[src/rtl/pipe_reg_pkg.sv]
// Shared constants and helpers for the pipe_reg register pipeline.
package pipe_reg_pkg;

   localparam int DEF_WIDTH = 8;
   localparam int DEF_DEPTH = 3;
   localparam int MAX_WIDTH = 64;
   localparam int MAX_DEPTH = 16;

   // Width of an occupancy counter able to hold 0..depth inclusive.
   function automatic int cnt_width(input int depth);
      return $clog2(depth + 1);
   endfunction

endpackage

[src/rtl/pipe_reg_stage.sv]
// One pipeline stage: a valid bit and a data register with a load enable.
// Data only loads when the incoming valid is set, so bubbles keep old data.
module pipe_reg_stage
#(
   parameter int               WIDTH   = 8,
   parameter logic [WIDTH-1:0] RST_VAL = '0
)(
   input  logic             clk,
   input  logic             reset_n,
   input  logic             flush,
   input  logic             load_en,
   input  logic             in_valid,
   input  logic [WIDTH-1:0] in_data,
   output logic             valid,
   output logic [WIDTH-1:0] data
);

   logic             valid_r;
   logic [WIDTH-1:0] data_r;

   // Valid bit: cleared by reset or flush, otherwise follows upstream when enabled.
   always_ff @(posedge clk or negedge reset_n) begin
      if (!reset_n) begin
         valid_r <= 1'b0;
      end else if (flush) begin
         valid_r <= 1'b0;
      end else if (load_en) begin
         valid_r <= in_valid;
      end else begin
         valid_r <= valid_r;
      end
   end

   // Data register: holds across flush and bubbles, loads only real payload.
   always_ff @(posedge clk or negedge reset_n) begin
      if (!reset_n) begin
         data_r <= RST_VAL;
      end else if (!flush && load_en && in_valid) begin
         data_r <= in_data;
      end else begin
         data_r <= data_r;
      end
   end

   assign valid = valid_r;
   assign data  = data_r;

endmodule

[src/rtl/pipe_reg.sv]
// Multi-stage valid/ready register pipeline with bubble collapsing,
// synchronous flush and a registered occupancy count.
module pipe_reg
   import pipe_reg_pkg::*;
#(
   parameter int               WIDTH   = DEF_WIDTH,
   parameter int               DEPTH   = DEF_DEPTH,
   parameter logic [WIDTH-1:0] RST_VAL = '0
)(
   input  logic                          clk,
   input  logic                          reset_n,
   input  logic                          flush_i,
   input  logic                          in_valid_i,
   input  logic [WIDTH-1:0]              in_data_i,
   output logic                          in_ready_o,
   output logic                          out_valid_o,
   output logic [WIDTH-1:0]              out_data_o,
   input  logic                          out_ready_i,
   output logic [cnt_width(DEPTH)-1:0]   count_o
);

   localparam int CW = cnt_width(DEPTH);

   // Parameter range guards, evaluated at elaboration.
   if (WIDTH < 1 || WIDTH > MAX_WIDTH) begin : g_bad_width
      $error("pipe_reg: WIDTH must be in 1..64");
   end
   if (DEPTH < 1 || DEPTH > MAX_DEPTH) begin : g_bad_depth
      $error("pipe_reg: DEPTH must be in 1..16");
   end

   logic [DEPTH-1:0] valid_s;
   logic [DEPTH-1:0] rdy_s;
   logic [WIDTH-1:0] data_s [DEPTH];
   logic             in_hs_s;
   logic             out_hs_s;
   logic [CW-1:0]    count_r;

   // Readiness ripples from the output back to the input: a stage can take
   // new content if it is empty or the stage after it is moving.
   always_comb begin
      rdy_s = {DEPTH{1'b0}};
      rdy_s[DEPTH-1] = !valid_s[DEPTH-1] | out_ready_i;
      for (int k = DEPTH - 2; k >= 0; k--) begin
         rdy_s[k] = !valid_s[k] | rdy_s[k+1];
      end
   end

   for (genvar k = 0; k < DEPTH; k++) begin : g_stage
      logic             prev_valid_s;
      logic [WIDTH-1:0] prev_data_s;

      if (k == 0) begin : g_head
         assign prev_valid_s = in_valid_i;
         assign prev_data_s  = in_data_i;
      end else begin : g_body
         assign prev_valid_s = valid_s[k-1];
         assign prev_data_s  = data_s[k-1];
      end

      pipe_reg_stage #(
         .WIDTH   (WIDTH),
         .RST_VAL (RST_VAL)
      ) u_stage (
         .clk      (clk),
         .reset_n  (reset_n),
         .flush    (flush_i),
         .load_en  (rdy_s[k]),
         .in_valid (prev_valid_s),
         .in_data  (prev_data_s),
         .valid    (valid_s[k]),
         .data     (data_s[k])
      );
   end

   assign in_ready_o  = rdy_s[0] & !flush_i;
   assign out_valid_o = valid_s[DEPTH-1] & !flush_i;
   assign out_data_o  = data_s[DEPTH-1];

   assign in_hs_s  = in_valid_i & in_ready_o;
   assign out_hs_s = out_valid_o & out_ready_i;

   // Occupancy: +1 on input-only, -1 on output-only, cleared on flush; saturates at both ends.
   always_ff @(posedge clk or negedge reset_n) begin
      if (!reset_n) begin
         count_r <= {CW{1'b0}};
      end else if (flush_i) begin
         count_r <= {CW{1'b0}};
      end else if (in_hs_s && !out_hs_s && (count_r != CW'(DEPTH))) begin
         count_r <= count_r + CW'(1);
      end else if (out_hs_s && !in_hs_s && (count_r != {CW{1'b0}})) begin
         count_r <= count_r - CW'(1);
      end else begin
         count_r <= count_r;
      end
   end

   assign count_o = count_r;

endmodule

[config.mk]
export PLATFORM = ihp-sg13g2
export DESIGN_NAME = pipe_reg
export DESIGN_NICKNAME = d
export VERILOG_FILES = /design/src/rtl/pipe_reg_pkg.sv /design/src/rtl/pipe_reg_stage.sv /design/src/rtl/pipe_reg.sv
export SDC_FILE = /design/constraint.sdc
export NUM_CORES = 1
export LEC_CHECK = 0
export BUFFER_PORTS_ARGS = -buffer_cell sg13g2_buf_1
export CORE_ASPECT_RATIO = 0.7
export CORE_MARGIN = 20
export CORE_UTILIZATION = 40
export CTS_CLUSTER_SIZE = 4
export DETAILED_ROUTE_END_ITERATION = 10
export MAX_ROUTING_LAYER = Metal4
export PLACE_DENSITY = 0.6
export SLEW_MARGIN = 25
export SYNTH_ARGS = -nofsm -noshare
export SYNTH_HDL_FRONTEND = slang
export SYNTH_SLANG_ARGS = --single-unit
[constraint.sdc]
create_clock -name clk -period 1.75 [get_ports clk]
set_clock_uncertainty 0.15 [all_clocks]
set_input_delay 0.0875 -clock clk [delete_from_list [all_inputs] [get_ports clk]]
set_output_delay 0.0875 -clock clk [all_outputs]
set_load 0.02 [all_outputs]
* Yosys cells after proc, flatten, opt, wreduce, memory -nomap -nowiden
Index checks and enable logic that the tools add are counted.
** Cells by class
- $add $sub $neg :: 2
- Equality and inequality tests :: 1
- Mux-type cells :: 9
- Bitwise operators :: 7
- Reductions and logical operators :: 21
** Operators by type and width (count)
- 1-bit logical AND :: 10
- 2-bit nonzero test :: 4
- 1-bit logical NOT :: 6
- 1-bit 2-to-1 mux :: 6
- 2-bit 2-to-1 mux :: 3
- 1-bit bitwise AND :: 4
- 1-bit OR :: 3
- 3-bit nonzero test :: 1
- 2-bit by 1-bit adder with 2-bit output (second input constant) :: 1
- 2-bit inequality test (second input constant) :: 1
- 2-bit by 1-bit subtractor with 2-bit output (second input constant) :: 1
** Storage, ports and cells
- Bits in registers :: 29
- Input bits :: 13
- Output and inout port bits :: 12
- Logic and storage cells :: 47

* Longest topological paths before layout
- Depth in word-level cells :: 12
- Mapped depth :: 6

* Cells and area by module
Synthesis repeated with hierarchy kept, for this count alone.
** Second synthesis, totals
- Cell total of the unflattened synthesis :: 88
- Area, all modules :: 2202.7 µm²
** Modules (own cells, without submodules)
- pipe_reg_stage :: times used 3, cells each 22, area each 638.7 µm²
- pipe_reg :: times used 1, cells each 22, area each 286.7 µm²

* Worst setup path before layout
OpenSTA, ideal clock, no wires.
- Path type :: register to register
- Start point :: reg g_stage[2].u_stage.valid_r
- End point :: reg g_stage[2].u_stage.data_r[0]
- Arrival time :: 0.717 ns
- Path slack :: 0.761 ns
- Stages on the path, launching flop included :: 4
- Buffers on the path :: 0
- Period minus slack after synthesis :: 0.989 ns
- Cells stage by stage :: dfrbpq_1 > nor2b_2 > nor3_2 > mux2_1
** On the way
- Cells in the longest elaborated chain, start to end :: 4
** RTL lines
- start, declared :: line pipe_reg_stage.sv:18 : logic valid_r;
- start signal, assigned :: line pipe_reg_stage.sv:28 : valid_r <= in_valid;
- start signal, assigned :: line pipe_reg_stage.sv:30 : valid_r <= valid_r;
- 1-bit logical NOT :: line pipe_reg.sv:43 : rdy_s[DEPTH-1] = !valid_s[DEPTH-1] | out_ready_i;
- 1-bit OR :: line pipe_reg.sv:43
- 1-bit logical AND (2 in series) :: line pipe_reg_stage.sv:38 : end else if (!flush && load_en && in_valid) begin
- end signal, assigned :: line pipe_reg_stage.sv:39 : data_r <= in_data;
- end signal, assigned :: line pipe_reg_stage.sv:41 : data_r <= data_r;
- end, declared :: line pipe_reg_stage.sv:19 : logic [WIDTH-1:0] data_r;
Every way passes these cells.
A chain may end at the register's enable or synchronous reset.

* Final worst setup path
- Start point :: reg g_stage[2].u_stage.valid_r
- End point :: reg g_stage[0].u_stage.data_r[3]
** On the way
- Cells in the longest elaborated chain, start to end :: 6
** RTL lines
- 1-bit logical NOT :: line pipe_reg.sv:43
- 1-bit OR :: line pipe_reg.sv:43
- 1-bit OR (2 in series) :: line pipe_reg.sv:45 : rdy_s[k] = !valid_s[k] | rdy_s[k+1];
- 1-bit logical AND (2 in series) :: line pipe_reg_stage.sv:38
- end signal, assigned :: line pipe_reg_stage.sv:39
- end signal, assigned :: line pipe_reg_stage.sv:41
- end, declared :: line pipe_reg_stage.sv:19
Every way passes these cells.

==> metrics.cfg <==
[run_status]
status = finished clean

[worst_hold_path]
hold_class = in2reg
whs_path_depth = 3

[critical_path]
r2r_cells = 4
path_class = reg2reg
cpMaxStageDelayCell = o21ai_1
crit_path_max_incr_delay_ps = 350
arrival_ps = 1280
path_cells = nand2b_2, o21ai_1, buf_1, mux2_1
cp_max_fo = 7
cp-end-kind = flop
regToRegSetupSlack_ps = 420
worstPathRequired_ps = 1700
cp-start-kind = flop

[clock_tree]
cts-htree-levels = 3
clockBufferDepth = 2
cts_tree = built
insertion_delay_ps = 210
hold_buffers = 12
clk_pin_slew_ps = 40
postCtsSetupBuffers = 0
numCtsBuffers = 9
clock-root-buffer = buf_4
post_cts_resized = 0
cts.sinks = 29

[finish]
regArea_um2 = 1421
nets = 149
diodes = 0
drive_above_1_share = 0.08759
multiInputGateArea_um2 = 694.9
stdcell_count = 137
fillerInstances = 276
areaGrowthSynthToFinish_pct = 21.49

[grt]
top_usage_layer = Metal2
use_metal2 = 0.09251
globalRoute.totalOverflow = 0
grt_use_metal4 = 0
antenna_found_initial = 0
grt_pass1_wl_um = 5443
first_global_vias = 848
track_usage = 0.05414
grtUsagemetal3 = 0.06680
grt_max_degree = 9

[routing]
drt_wl_total_um = 3406
drt-pass1-iter-count = 4
via_per_inst = 5.453
drtAntennaViolNets = 0
drtIter0Drc = 19
wl_per_cell_um = 24.86
vias = 747
drcViolationCount = 0

[floorplan]
rows = 15
boundaryPins = 25
die_w_um = 129.1
initial_core_util = 0.4411
taps = 0
die_y_um = 102.3
core_um2 = 5035
dieArea_um2 = 13210

[timing]
hold_viol = 0
min_period_ps = 1330
tns_ps = 0
tightest_slew_ps = 496.9
drv_fanout = 0
slew_violations = 0
relSlewSlack = 0.8018
fin_crit_sh = 0.7598
rsz0062_at_grt = false
setup_viol = 0
clock.fmax_mhz = 752.1

[synth]
synth-seq-cells = 29
netlist_area_um2 = 2221
synth_cell_types = 18
synth_comb_area_leader = multiplexers
syn_area_per_cell_um2 = 25.82
synth_xor_area_frac = 0
seq_area_frac_synth = 0.6397
muxShareOfSynthArea = 0.2042
synthCells = 86
synthSimpleGateAreaFrac = 0.07190
synth_compound_area_frac = 0.03676
yosys_warnings = 1
syn_nets = 99

[placed_design]
dp_hpwl_um = 2553
place_inst = 113
port_buffers = 24
globalplace.congestion = 0.5884

[pwr]
peakVddDrop_mv = 3.280
p_leak_nw = 162.7
power.density_nw_per_um2 = 643.0

[run]
drv_cap = 0

-- cells in the final DEF (no fill, tap or decap) --
master	count
dfrbpq_1	29
dlygate4sd3_1	12
a21oi_1	5
nor3_2	1
nand2b_1	2
o21ai_1	4
buf_4	9
nor2b_2	1
inv_1	7
nand2b_2	1
and2_1	1
mux2_1	25
nor2b_1	4
nand3b_1	1
buf_1	30
nor3_1	1
nand2_1	3
or2_1	1
-- per-stage QoR --
step | hold WS, ps | util | instance area (um^2) | setup slack [ps] | power, mW
detailed placement | 118.4 | 0.4677 | 2355 | 363.7 | 1.390
floorplan | 34.51 | - | 2221 | 761.1 | 1.305
finish | 18.80 | 0.5359 | 2698 | 420.4 | 1.735
global placement | 112.7 | 0.4677 | 2355 | 460.0 | 1.384
CTS | 16.52 | 0.5359 | 2698 | 379.7 | 1.756
global route | 35.36 | 0.5359 | 2698 | 309.7 | 1.810
-- state kept, by name (all words and copies together) (netlist names) --
name	cells
g_stage.u_stage.data	24
count_o	2
g_stage.u_stage.valid	3
-- area by class of cell --
type | count | area share
Multi-Input combinational cell | 50 | 0.2576
Clock inverter | 3 | 0.006052
Sequential cell | 29 | 0.5266
Clock buffer | 9 | 0.04842
Inverter | 4 | 0.008070
Timing Repair Buffer | 42 | 0.1533
-- critical path: cells and delay by family, from the launching register on --
family | cells | cell delay (ps)
simple gates | 1 | 70
flops | 1 | 210
buf+inv | 1 | 240
mux | 1 | 190
compound gates | 1 | 350
-- kinds of logic after synthesis --
| group | count (synthesis) |
|---|---|
| flip-flops | 29 |
| buffers and inverters | 7 |
| AND/OR/NAND/NOR | 16 |
| multiplexers | 25 |
| AO/OA/AOI/OAI | 9 |
-- where the power goes --
| group | switching, mW | total (mW) | internal (mW) |
|---|---|---|---|
| clock | 0.157 | 0.349 | 0.193 |
| combinational | 0.105 | 0.233 | 0.128 |
| sequential | 0.0497 | 1.15 | 1.10 |
-- worst paths after layout --
kind / startpoint / end
max: g_stage[2].u_stage.valid / g_stage[0].u_stage.data[3]
min: out_ready_i / g_stage[2].u_stage.valid
max reg2reg: g_stage[2].u_stage.valid / g_stage[0].u_stage.data[3]
min reg2reg: g_stage[2].u_stage.data[3] / g_stage[2].u_stage.data[3]
max in group asynchronous: reset_n / g_stage[1].u_stage.valid
min in group asynchronous: reset_n / g_stage[0].u_stage.data[7]
-- cell usage after synthesis (all sizes together) --
cell type	count	area, um^2
nor2b	5	48.99
o21ai	4	36.29
dfrbpq	29	1421
nand2b	3	32.66
nand2	3	21.77
a21oi	5	45.36
inv	4	21.77
buf	3	83.46
and2	1	9.072
or2	1	9.072
nor3	2	25.40
mux2	25	453.6
nand3b	1	12.70
-- routing by layer --
layer | part of all wire | wire length (um)
Metal2 | 0.55 | 1865
Metal5 | 0 | 0
Metal3 | 0.45 | 1522
Metal4 | 0.0053 | 18
(Power assumes the default switching activity.)
